--- config.mk ---
export PLATFORM = asap7
export DESIGN_NAME = gpr_dump
export DESIGN_NICKNAME = d
export VERILOG_FILES = /design/src/rtl/gpr_dump_pkg.sv /design/src/rtl/gpr_dump.sv
export SDC_FILE = /design/constraint.sdc
export NUM_CORES = 1
export LEC_CHECK = 0
export BUFFER_PORTS_ARGS = -buffer_cell BUFx2_ASAP7_75t_R
export CAP_MARGIN = 20
export CORE_ASPECT_RATIO = 0.7
export CORE_MARGIN = 2.5
export CORE_UTILIZATION = 40
export CORNER = TC
export DETAILED_ROUTE_END_ITERATION = 6
export PLACE_DENSITY = 0.6
export SLEW_MARGIN = 5
export SYNTH_ARGS = -nofsm -noshare
export SYNTH_HDL_FRONTEND = slang
export SYNTH_SLANG_ARGS = --single-unit
export TNS_END_PERCENT = 50
--- constraint.sdc ---
# times in ps, capacitances in fF
create_clock -name clk -period 370 [get_ports clk]
set_clock_uncertainty 10 [all_clocks]
set_input_delay 18.5 -clock clk [delete_from_list [all_inputs] [get_ports clk]]
set_output_delay 18.5 -clock clk [all_outputs]
set_load 1 [all_outputs]
--- src/rtl/gpr_dump_pkg.sv ---
// Shared definitions for the GPR dump serializer: state encoding and byte constants.
// Latency: n/a (types, constants and a byte-select helper only).
// Backpressure: n/a.
package gpr_dump_pkg;

   // HDR is only reachable when GPR_DUMP_HEADER_EN is defined.
   typedef enum logic [2:0] {
      ST_IDLE  = 3'd0,
      ST_FETCH = 3'd1,
      ST_SEND  = 3'd2,
      ST_DONE  = 3'd3,
      ST_HDR   = 3'd4
   } dump_state_t;

   localparam logic [7:0] HDR_MAGIC      = 8'hA5;
   localparam int         BYTES_PER_WORD = 4;

   // Little-endian byte select: index 0 is bits 7:0.
   function automatic logic [7:0] word_byte(input logic [31:0] w, input logic [1:0] idx);
      return w[8*idx +: 8];
   endfunction

endpackage

--- src/rtl/gpr_dump.sv ---
// Dumps registers FIRST_REG..LAST_REG of a register file as a little-endian byte stream.
// Latency: start to first byte 2 cycles (1 with the header); 5 cycles per word at full rate.
// Backpressure: tx_valid/tx_ready; tx_data/tx_valid are registered and held while stalled.
//
// Ports: clk, rst (sync, active-high); start (sampled in IDLE only); rd_addr/rd_data
// combinational register-file read port; tx_data/tx_valid/tx_ready byte stream;
// busy (high outside IDLE); done (one-cycle pulse at completion).
// Build option: define GPR_DUMP_HEADER_EN to prefix the dump with 0xA5 and the word count.
module gpr_dump #(
   parameter int FIRST_REG = 1,
   parameter int LAST_REG  = 31
) (
   input  logic        clk,
   input  logic        rst,
   input  logic        start,
   output logic [4:0]  rd_addr,
   input  logic [31:0] rd_data,
   output logic [7:0]  tx_data,
   output logic        tx_valid,
   input  logic        tx_ready,
   output logic        busy,
   output logic        done
);
   import gpr_dump_pkg::*;

   dump_state_t state;
   logic [31:0] snapshot;
   logic [1:0]  idx;
`ifdef GPR_DUMP_HEADER_EN
   logic        hdr_idx;
`endif

   logic xfer;
   assign xfer = tx_valid && tx_ready;

   always_ff @(posedge clk) begin
      if (rst) begin
         state    <= ST_IDLE;
         rd_addr  <= 5'd0;
         snapshot <= 32'd0;
         idx      <= 2'd0;
         tx_valid <= 1'b0;
         tx_data  <= 8'd0;
         busy     <= 1'b0;
         done     <= 1'b0;
`ifdef GPR_DUMP_HEADER_EN
         hdr_idx  <= 1'b0;
`endif
      end else begin
         case (state)
            ST_IDLE: begin
               done <= 1'b0;
               if (start) begin
                  busy    <= 1'b1;
                  rd_addr <= 5'(FIRST_REG);
`ifdef GPR_DUMP_HEADER_EN
                  state    <= ST_HDR;
                  hdr_idx  <= 1'b0;
                  tx_valid <= 1'b1;
                  tx_data  <= HDR_MAGIC;
`else
                  state    <= ST_FETCH;
`endif
               end
            end

            // The word is frozen here so later register-file writes cannot tear it.
            ST_FETCH: begin
               snapshot <= rd_data;
               idx      <= 2'd0;
               tx_data  <= rd_data[7:0];
               tx_valid <= 1'b1;
               state    <= ST_SEND;
            end

            ST_SEND: begin
               if (xfer) begin
                  if (idx == 2'(BYTES_PER_WORD - 1)) begin
                     tx_valid <= 1'b0;
                     if (rd_addr != 5'(LAST_REG)) begin
                        rd_addr <= rd_addr + 5'd1;
                        state   <= ST_FETCH;
                     end else begin
                        done  <= 1'b1;
                        state <= ST_DONE;
                     end
                  end else begin
                     idx     <= idx + 2'd1;
                     tx_data <= word_byte(snapshot, idx + 2'd1);
                  end
               end
            end

            ST_DONE: begin
               done  <= 1'b0;
               busy  <= 1'b0;
               state <= ST_IDLE;
            end

`ifdef GPR_DUMP_HEADER_EN
            ST_HDR: begin
               if (xfer) begin
                  if (!hdr_idx) begin
                     hdr_idx <= 1'b1;
                     tx_data <= 8'(LAST_REG - FIRST_REG + 1);
                  end else begin
                     tx_valid <= 1'b0;
                     state    <= ST_FETCH;
                  end
               end
            end
`endif

            default: begin
               state    <= ST_IDLE;
               tx_valid <= 1'b0;
               busy     <= 1'b0;
               done     <= 1'b0;
            end
         endcase
      end
   end

endmodule
Word level (Yosys, flattened, before mapping)
Cells that the tools add are included.
Storage, ports and cells
  register bits after elaboration: 53
Operators by class
  equal/unequal tests: 11
  $add $sub $neg: 2
  shift operators: 1
  muxes and demuxes: 25
  bitwise gates (word level): 3
  reduce and logical (&&, ||, !) cells: 12
Operators by type and width (count)
  $shiftx A32 B6 Y8: 1
  $mux W5: 4
  $mux W8: 2
  $pmux W8 S2: 1
  $ne A2 B2 Y1 const B: 6
  $pmux W5 S2: 1
  $mux W3: 3
  $pmux W3 S3: 1
  $reduce_and A3 Y1: 3
  $eq A3 B2 Y1 const B: 2
  $mux W1: 6
  $mux W2: 3
  $add A5 B1 Y5 const B: 1
  $ne A5 B5 Y1 const B: 1
  $reduce_and A5 Y1: 1
  $pmux W1 S2: 2
  $pmux W2 S2: 1
  $reduce_and A4 Y1: 1
  $reduce_bool A2 Y1: 2
  $reduce_or A2 Y1: 2
  $eq A3 B1 Y1 const B: 1
  $logic_not A3 Y1: 1
  $not A1 Y1: 3
  $pmux W1 S3: 1
  4 further kinds: 4

Depth between registers and ports, before layout
Gate-level depths: netlist (run 1).
  depth in word-level cells: 5
  depth in mapped cells: 6
  gate-level depth less buffers: 4

Least setup slack after synthesis (run 1)
OpenSTA, ideal clock, no wires.
  path kind: register -> register
  from: register idx[0]
  to: register tx_data[1]
  stages on the path, launching flop included: 7
  library setup time: 20.1 ps
  data arrival time: 238.8 ps
  path slack: 101.1 ps
  buffers on the path: 2
  period minus slack after synthesis: 268.9 ps
  cells stage by stage: DFFHQNx1 -> OR2x6 -> BUFx12f -> AND5x2 -> BUFx12f -> OA31x2 -> OA31x2
Between the ends
  word-level cells in the longest chain between the ends: 5
  elaborated cells between the ends (all ways): 8
RTL lines
  from (decl): RTL line gpr_dump.sv:28  | logic [1:0] idx;
  from (signal assigned): RTL line gpr_dump.sv:88  | idx <= idx + 2'd1;
  $add A2 B1 Y2: RTL line gpr_dump.sv:89  | tx_data <= word_byte(snapshot, idx + 2'd1);
  $shiftx A32 B6 Y8: RTL line gpr_dump_pkg.sv:20  | return w[8*idx +: 8];
  $mux W8: RTL line gpr_dump.sv:78  | if (idx == 2'(BYTES_PER_WORD - 1)) begin
  $mux W8: RTL line gpr_dump.sv:77  | if (xfer) begin
  $pmux W8 S2: RTL line gpr_dump.sv:50  | case (state)
  to (signal assigned): RTL line gpr_dump.sv:71  | tx_data <= rd_data[7:0];
  to (signal assigned): RTL line gpr_dump.sv:89
  to (decl): RTL line gpr_dump.sv:18  | output logic [7:0] tx_data,
Parallel ways exist; a longest one is shown, timed or not. The select of a mux whose other input is x is not followed.
A chain may end at the register's enable or synchronous reset.

Final worst setup path (run 1)
  from: register state[1]
  to: register tx_data[0]
Between the ends
  word-level cells in the longest chain between the ends: 3
  elaborated cells between the ends (all ways): 7
RTL lines
  from (decl): RTL line gpr_dump.sv:26  | dump_state_t state;
  from (signal assigned): RTL line gpr_dump.sv:38  | state <= ST_IDLE;
  from (signal assigned): RTL line gpr_dump.sv:62  | state <= ST_FETCH;
  from (signal assigned): RTL line gpr_dump.sv:73  | state <= ST_SEND;
  $eq A3 B2 Y1 or $eq A3 B1 Y1 (tied branches): RTL line gpr_dump.sv:50
  $ne A2 B2 Y1 (no source line) or $reduce_bool A2 Y1 (tied branches)
  $reduce_and A3 Y1 (no source line)
Parallel ways exist; a longest one is shown, timed or not.

==> Implementation_results.wiki, run 1 <==
{| class="wikitable"
! Metric !! Value
|-
| Run status || finished, final reports clean
|-
| TritonCTS clock tree || done
|-
| Detailed-route DRC error count || 0
|-
| Global placement routability congestion || ~0.55
|-
| Final Hold Slack || 10.4 ps
|-
| Cells after DPL || between 300 and 400
|-
| Post-layout nets || ~420
|-
| Top-level port count || 52
|-
| H-Tree Level Count || 2
|-
| Half-perimeter wire length after detailed placement || about 650 um
|-
| Setup-violating endpoint count in the final report || 0
|-
| Clock input transition at the sequential cells of the worst setup and hold paths || approximately 28 ps
|-
| Drt via density || between 6 and 7
|-
| Share of Yosys cell area claimed by the top area cell type || 0.391
|-
| Die width || roughly 17 um
|-
| Core area || 91.8 um^2
|-
| Number of max-slew violations in the final report || 0
|-
| Fraction of layout cells with a size suffix above 1 || 0.532
|-
| Final cell count without fillers || ~450
|-
| Number of nets with antenna violations after detailed routing || 0
|-
| First-pass iteration count of the detailed router || 5
|-
| Initial standard-cell utilization of the core || 0.423
|-
| YS warnings || 1
|-
| Setup_tns || 0 ps
|-
| Data required time of the critical path || approximately 420 ps
|-
| Count of state elements after synthesis || 52
|-
| Cell types occupying the most area after synthesis || DFFHQNx1_ASAP7_75t_R (39%), OA211x2_ASAP7_75t_R (10%), OA31x2_ASAP7_75t_R (8.4%), NAND2x1_ASAP7_75t_R (7.7%), OR3x1_ASAP7_75t_R (4.5%)
|-
| Largest net degree at the start of global routing || 64
|-
| Most common cell in the netlist || DFFHQNx1_ASAP7_75t_R
|-
| Post-Layout Inst Area || between 40 and 50 um^2
|-
| Worst skew pair latency || a little under 60 ps
|-
| Post-synth top area cell || DFFHQNx1_ASAP7_75t_R
|-
| Leakage power summed over all cells || between 40 and 50 nW
|-
| Number of gates given a new drive strength after cts || 0
|-
| Crit path time final || a little over 300 ps
|-
| Initial DRC count || between 70 and 80
|-
| Distinct cell type count of the synthesized netlist || 29
|-
| Quantity of I/O buffers inserted on ports || between 50 and 60
|-
| Total global routing track utilization || 0.0489
|-
| Clock buffer count from CTS || 5
|-
| Signed area change from the synthesized netlist to the final layout || 24.9%
|-
| Max Fanout on Critical Path || 15
|-
| Top routing layer in use || M5
|-
| Die Y-Extent || 13.2 um
|-
| Worst min-delay path class || in -> reg
|-
| Post-synth net total || about 310
|-
| WL per Instance || roughly 2 um
|-
| Average instance area after synthesis || 0.140 um^2
|-
| CP Capture Type || register
|-
| Via total after detailed routing || around 3000
|-
| M4 wire len || 75 um
|-
| Routed length on M3 || roughly 370 um
|-
| Maximum Capacitance Violations || 0
|-
| Row count || 29
|-
| FMAX || 3230 MHz
|-
| Floorplan die area || 222 um^2
|-
| Type of origin of the critical path || register
|-
| Via count of the first global-routing pass || around 2800
|-
| Number of antenna cells inserted || 0
|-
| Post-synthesis instance area || a little under 40 um^2
|-
| Total grt overflow || 0
|-
| Clock Sinks || 52
|-
| Worst-Margin Slew || approximately 170 ps
|-
| Sequential cell area fraction in the yosys report || 0.391
|-
| Async S/R FF share, synth || 0
|-
| Cell Area, Placed || 42.7 um^2
|-
| Unrepaired setup endpoints after global routing || false
|-
| Number of buffers on the longest clock path || 2
|-
| Final hold violations || 0
|-
| M2 wire length || a little over 400 um
|-
| CTS Root Cell || BUFx4_ASAP7_75t_R
|-
| Cell chain of the critical path || INVx2 -> NAND2x1 -> BUFx3 -> OAI22x1 -> OA211x2
|-
| Critical Path Max Stage Delay || about 85 ps
|-
| Dominant register cell in the synthesized netlist || DFFHQNx1_ASAP7_75t_R
|-
| Part of the cycle the worst path needs || 0.838
|-
| First-pass GRT wire length || 1.42 mm
|-
| Synthesized instance count || between 200 and 300
|-
| Worst endpoint data arrival time || 358 ps
|-
| Critical setup path kind || reg -> reg
|-
| Critical-path cell with the highest stage delay || DFFHQNx1_ASAP7_75t_R
|-
| Final routed wirelength across all metal layers || 891 um
|-
| Areal power density over the cells || about 7500 nW/um^2
|-
| Maximum resistive drop on vdd || between 1.5 and 2 mV
|-
| List of most frequent post-synthesis cells || DFFHQNx1_ASAP7_75t_R (52), NAND2x1_ASAP7_75t_R (34), OA211x2_ASAP7_75t_R (34), INVx1_ASAP7_75t_R (24)
|-
| Fraction of the core area covered by cells at the end of the flow || 0.529
|-
| Remaining max-slew budget at the tightest pin || 0.469
|}
-- through the flow --
step / power [mW] / setup slack (ps)
2_1_floorplan: 0.252 / 101
3_3_place_gp: 0.266 / 70.3
3_5_place_dp: 0.267 / 61.8
4_1_cts: 0.366 / 60.6
5_1_grt: 0.375 / 44.8
6_report: 0.364 / 60.0
-- final timing paths --
| kind | slack [ps] | startpoint | endpoint | cells past startpoint |
|---|---|---|---|---|
| setup / recovery | 60 | state[1]$_SDFFE_PP0P_ | tx_data[0]$_SDFFE_PP0P_ | 5 |
| hold / removal | 10 | rd_data[13] | snapshot[13]$_SDFFE_PP0P_ | 4 |
| setup reg to reg | 60 | state[1]$_SDFFE_PP0P_ | tx_data[0]$_SDFFE_PP0P_ | 5 |
| hold reg to reg | 54 | rd_addr[3]$_SDFFE_PP0P_ | rd_addr[3]$_SDFFE_PP0P_ | 1 |
-- timing repair --
action                                 4_1_cts  5_1_grt
hold buffers                                67        0
setup buffers                                0        0
endpoints found under the hold margin       42        0
-- report_power, final --
part,internal [mW],switching [mW]
clock,0.0397,0.0530
sequential,0.182,0.00928
combinational,0.0450,0.0347
total,0.267,0.0969
-- registers in the layout (all words and copies together), names as in the netlist --
register	cells
tx_data	8
done	1
tx_valid	1
idx	2
snapshot	32
rd_addr	5
state	2
busy	1
-- critical path, delay by kind of cell, from the launching register on --
family / cells / cell delay (ps)
flip-flops: 1 / 85
AND/OR/NAND/NOR: 1 / 68
AO/OA/AOI/OAI: 2 / 49
buffers and inverters: 2 / 92
-- logic make-up (layout without fill, tap and decap cells) --
family	count (synthesis)	in the layout	synth area share
AOI/OAI and AO/OA	100	100	0.341
buffers and inverters	49	158	0.0834
DFF	52	52	0.391
and+or+nand+nor	77	77	0.185
-- metal layers --
metal  track usage  vias to the layer above
M6               0                        0
M4          0.0214                       37
M7               0                        -
M3          0.0808                      139
M2           0.121                     1562
M5          0.0170                        0
M1               -                     1217
-- area by class of cell --
class / instances / area [um^2]
multi-input cells: 177 / 20.4
flip-flops and latches: 52 / 15.2
fillers: 499 / 43.3
well taps: 58 / 1.69
clock buffers: 7 / 0.787
inverters: 26 / 1.17
clock inverters: 1 / 0.0729
repair buffers: 124 / 9.19
-- layout by cell type (no fill, tap or decap), types with 2 or more instances in the layout --
cell type             count
OA222x2_ASAP7_75t_R       3
INVx2_ASAP7_75t_R         2
OA31x2_ASAP7_75t_R       15
OR3x1_ASAP7_75t_R        20
AOI211x1_ASAP7_75t_R      2
AO21x1_ASAP7_75t_R       13
OA21x2_ASAP7_75t_R       12
OR5x1_ASAP7_75t_R         2
NAND2x1_ASAP7_75t_R      34
AOI21x1_ASAP7_75t_R       8
BUFx4_ASAP7_75t_R         5
OR4x1_ASAP7_75t_R         2
BUFx3_ASAP7_75t_R         5
OAI22x1_ASAP7_75t_R      10
AND3x1_ASAP7_75t_R        4
OA211x2_ASAP7_75t_R      34
AND4x1_ASAP7_75t_R        2
BUFx2_ASAP7_75t_R       119
INVx1_ASAP7_75t_R        24
NOR2x1_ASAP7_75t_R        5
AND2x2_ASAP7_75t_R        3
DFFHQNx1_ASAP7_75t_R     52
OR2x2_ASAP7_75t_R         2
(Power assumes the default switching activity.)
==> run 2, diff against run 1 <==
- PLACE_DENSITY: 0.6 -> 0.62
- clock period: 370 -> 280 ps (I/O delays scaled with it)
==> run 2 against run 1 <==
Cell area rose by 1.5%. Hold slack got worse by 3.1 ps. Maximum frequency is 15% higher. Flip-flop and latch count stayed put. Combinational power up 39%. Sequential power increased by 31%. Critical path depth decreased by 1. Sequential share of layout area shrank 0.47 points. Clock-buffer cell count stayed put. Non-clock buffer count grew 8.
==> Implementation_results.wiki, run 2 (synthesized netlist as in run 1, its figures left out) <==
{| class="wikitable"
! Metric !! Value
|-
| R2R Setup Slk || 10 ps (-50 ps)
|-
| Total grt overflow || 0 (unchanged)
|-
| Post-layout worst setup margin || 9.53 ps (-50.5 ps)
|-
| CP Capture Type || register
|-
| Type of origin of the critical path || register
|-
| Maximum resistive drop on vdd || 3.02 mV (+58%)
|-
| Routed length on M3 || 371 um (+1.1%)
|-
| Number of gates given a new drive strength after cts || 0 (unchanged)
|-
| Final Hold Slack || 7.34 ps (-3.05 ps)
|-
| Dpl ws || 8.56 ps (-53.2 ps)
|-
| Worst skew pair latency || 59 ps (about the same)
|-
| Biggest registers after layout || snapshot: 32 flops, tx_data: 8 flops, rd_addr: 5 flops
|-
| Setup-violating endpoint count in the final report || 0 (unchanged)
|-
| Area taken by flip-flops and latches || 15.2 um^2 (unchanged)
|-
| Number of flip-flops under the largest register name || 32 (unchanged)
|-
| Signed area change from the synthesized netlist to the final layout || 26.8%
|-
| Total stage count of the critical path || 4 (-1)
|-
| CTS Hold Bufs || 67 (unchanged)
|-
| Top routing layer in use || M5
|-
| Top-level port count || 52 (unchanged)
|-
| Drt via density || 6.78 (+2.1%)
|-
| Total global routing track utilization || 0.0476 (-0.00135)
|-
| M4 wire len || 81 um (+8.0%)
|-
| Startpoint of the tightest hold check path || rd_data[23]
|-
| Cell count of the worst reg-to-reg path || 4 (-1)
|-
| First-pass iteration count of the detailed router || 3 (-2)
|-
| Half-perimeter wire length after detailed placement || 654 um (+0.34%)
|-
| Clock buffer count from CTS || 5 (unchanged)
|-
| Number of antenna cells inserted || 0 (unchanged)
|-
| Largest net degree at the start of global routing || 31 (-52%)
|-
| Worst endpoint data arrival time || 307 ps (-51 ps)
|-
| First-pass GRT wire length || 1.41 mm (-0.77%)
|-
| Post-Layout Inst Area || 49.2 um^2 (+1.5%)
|-
| Largest reg by FF count || snapshot
|-
| Initial standard-cell utilization of the core || 0.423 (unchanged)
|-
| Critical setup path kind || reg -> reg
|-
| Endpoint of the most critical register-to-register path || tx_data[6]$_SDFFE_PP0P_
|-
| Max Fanout on Critical Path || 12 (-3)
|-
| Post-layout nets || 430 (+1.9%)
|-
| FMAX || 3700 MHz (+15%)
|-
| Worst min-delay path class || in -> reg
|-
| Number of buffers on the longest clock path || 2 (unchanged)
|-
| Fraction of the core area covered by cells at the end of the flow || 0.537 (+0.00810)
|-
| Remaining max-slew budget at the tightest pin || 0.727 (+0.259)
|-
| Most frequent cells in the layout || BUFx2_ASAP7_75t_R (119), DFFHQNx1_ASAP7_75t_R (52), NAND2x1_ASAP7_75t_R (34), OA211x2_ASAP7_75t_R (34), INVx1_ASAP7_75t_R (24)
|-
| Cell Area, Placed || 43.6 um^2 (+1.9%)
|-
| Setup_tns || 0 ps (unchanged)
|-
| WL per Instance || 1.96 um (-1.9%)
|-
| Run status || finished, final reports clean
|-
| Detailed-route DRC error count || 0 (unchanged)
|-
| Worst-Margin Slew || 87.2 ps (-82.7 ps)
|-
| Clock input transition at the sequential cells of the worst setup and hold paths || 29 ps (about the same)
|-
| H-Tree Level Count || 2 (unchanged)
|-
| Dominant delay contributor by cell family on the critical path || simple AND/OR/NAND/NOR gates
|-
| Initial DRC count || 69 (-13%)
|-
| Final hold violations || 0 (unchanged)
|-
| Die width || 16.8 um (unchanged)
|-
| Core area || 91.8 um^2 (unchanged)
|-
| Final cell count without fillers || 452 (+1.6%)
|-
| Via count of the first global-routing pass || 2859 (+2.0%)
|-
| Crit path time final || 270 ps (-39.5 ps)
|-
| M2 wire length || 394 um (-4.1%)
|-
| Source of the worst register-to-register timing path || idx[1]$_SDFFE_PP0P_
|-
| Cells after DPL || 378 (+2.2%)
|-
| Part of the cycle the worst path needs || 0.966 (+0.128)
|-
| Die Y-Extent || 13.2 um (unchanged)
|-
| CTS Root Cell || BUFx4_ASAP7_75t_R
|-
| Multi-input gate area || 20.4 um^2 (unchanged)
|-
| Critical-path cell with the highest stage delay || DFFHQNx1_ASAP7_75t_R
|-
| Row count || 29 (unchanged)
|-
| Global placement routability congestion || 0.564 (+3.1%)
|-
| Number of post-CTS setup repair buffers || 0 (unchanged)
|-
| Total power || 0.479 mW (+32%)
|-
| Clock Sinks || 52 (unchanged)
|-
| Leakage power summed over all cells || 42.3 nW (+3.6%)
|-
| Final routed wirelength across all metal layers || 888 um (-0.34%)
|-
| Via total after detailed routing || 3065 (+3.7%)
|-
| Floorplan die area || 222 um^2 (unchanged)
|-
| Endpoint of the worst hold path || snapshot[23]$_SDFFE_PP0P_
|-
| Cell chain of the critical path || OR2x6 -> AND5x2 -> NOR2x1 -> OA31x2
|-
| Bufs and invs on worst path || 0 (-2)
|-
| Maximum Capacitance Violations || 0 (unchanged)
|-
| Filler cell count || 475 (-4.8%)
|-
| Quantity of I/O buffers inserted on ports || 51 (unchanged)
|-
| Number of nets with antenna violations after detailed routing || 0 (unchanged)
|-
| TritonCTS clock tree || done
|-
| Unrepaired setup endpoints after global routing || false
|-
| Critical Path Max Stage Delay || 59 ps (-26 ps)
|-
| Number of max-slew violations in the final report || 0 (unchanged)
|-
| Data required time of the critical path || 316 ps (-101 ps)
|-
| Hold Path Stages || 4 (unchanged)
|-
| Commonest non-fill, non-tap cell in the layout || BUFx2_ASAP7_75t_R
|-
| Areal power density over the cells || 9730 nW/um^2 (+30%)
|-
| Fraction of layout cells with a size suffix above 1 || 0.541 (+0.00831)
|}
run 2: worst max path at each step:
stage | slack, ps | end | startpoint
2_1_floorplan | 11 | tx_data[1]$_SDFFE_PP0P_ | idx[0]$_SDFFE_PP0P_
3_3_place_gp | 15 | tx_data[5]$_SDFFE_PP0P_ | idx[1]$_SDFFE_PP0P_
3_5_place_dp | 9 | tx_data[5]$_SDFFE_PP0P_ | idx[1]$_SDFFE_PP0P_
4_1_cts | 10 | tx_data[6]$_SDFFE_PP0P_ | idx[1]$_SDFFE_PP0P_
5_1_grt | 3 | tx_data[6]$_SDFFE_PP0P_ | idx[0]$_SDFFE_PP0P_
6_report | 10 | tx_data[6]$_SDFFE_PP0P_ | idx[1]$_SDFFE_PP0P_
run 2: worst reg2reg max path, stage by stage (launching register included):
cell and delay, ps:
DFFHQNx1_ASAP7_75t_R 59, OR2x6_ASAP7_75t_R 39, AND5x2_ASAP7_75t_R 55, NOR2x1_ASAP7_75t_R 51, OA31x2_ASAP7_75t_R 46
run 2: report_power, final:
| group | total, mW | leakage (nW) | internal, mW | switching, mW |
|---|---|---|---|---|
| logic | 0.111 | 29.7 | 0.0621 | 0.0485 |
| clock network | 0.117 | 0.972 | 0.0511 | 0.0657 |
| registers | 0.251 | 11.6 | 0.241 | 0.0105 |
| total | 0.479 | 42.3 | 0.354 | 0.125 |
run 2: cell type report:
type,instances,share of cell area
sequential,52,0.308
clock buffer,7,0.0160
timing repair buffer,132,0.203
inverter,26,0.0237
multi-input combinational,177,0.415
tap,58,0.0343
run 2: routing by layer:
metal	vias up	track usage
M1	1232	-
M2	1619	0.116
M3	180	0.0832
M4	34	0.0183
M5	0	0.0147
M6	0	0
M7	-	0
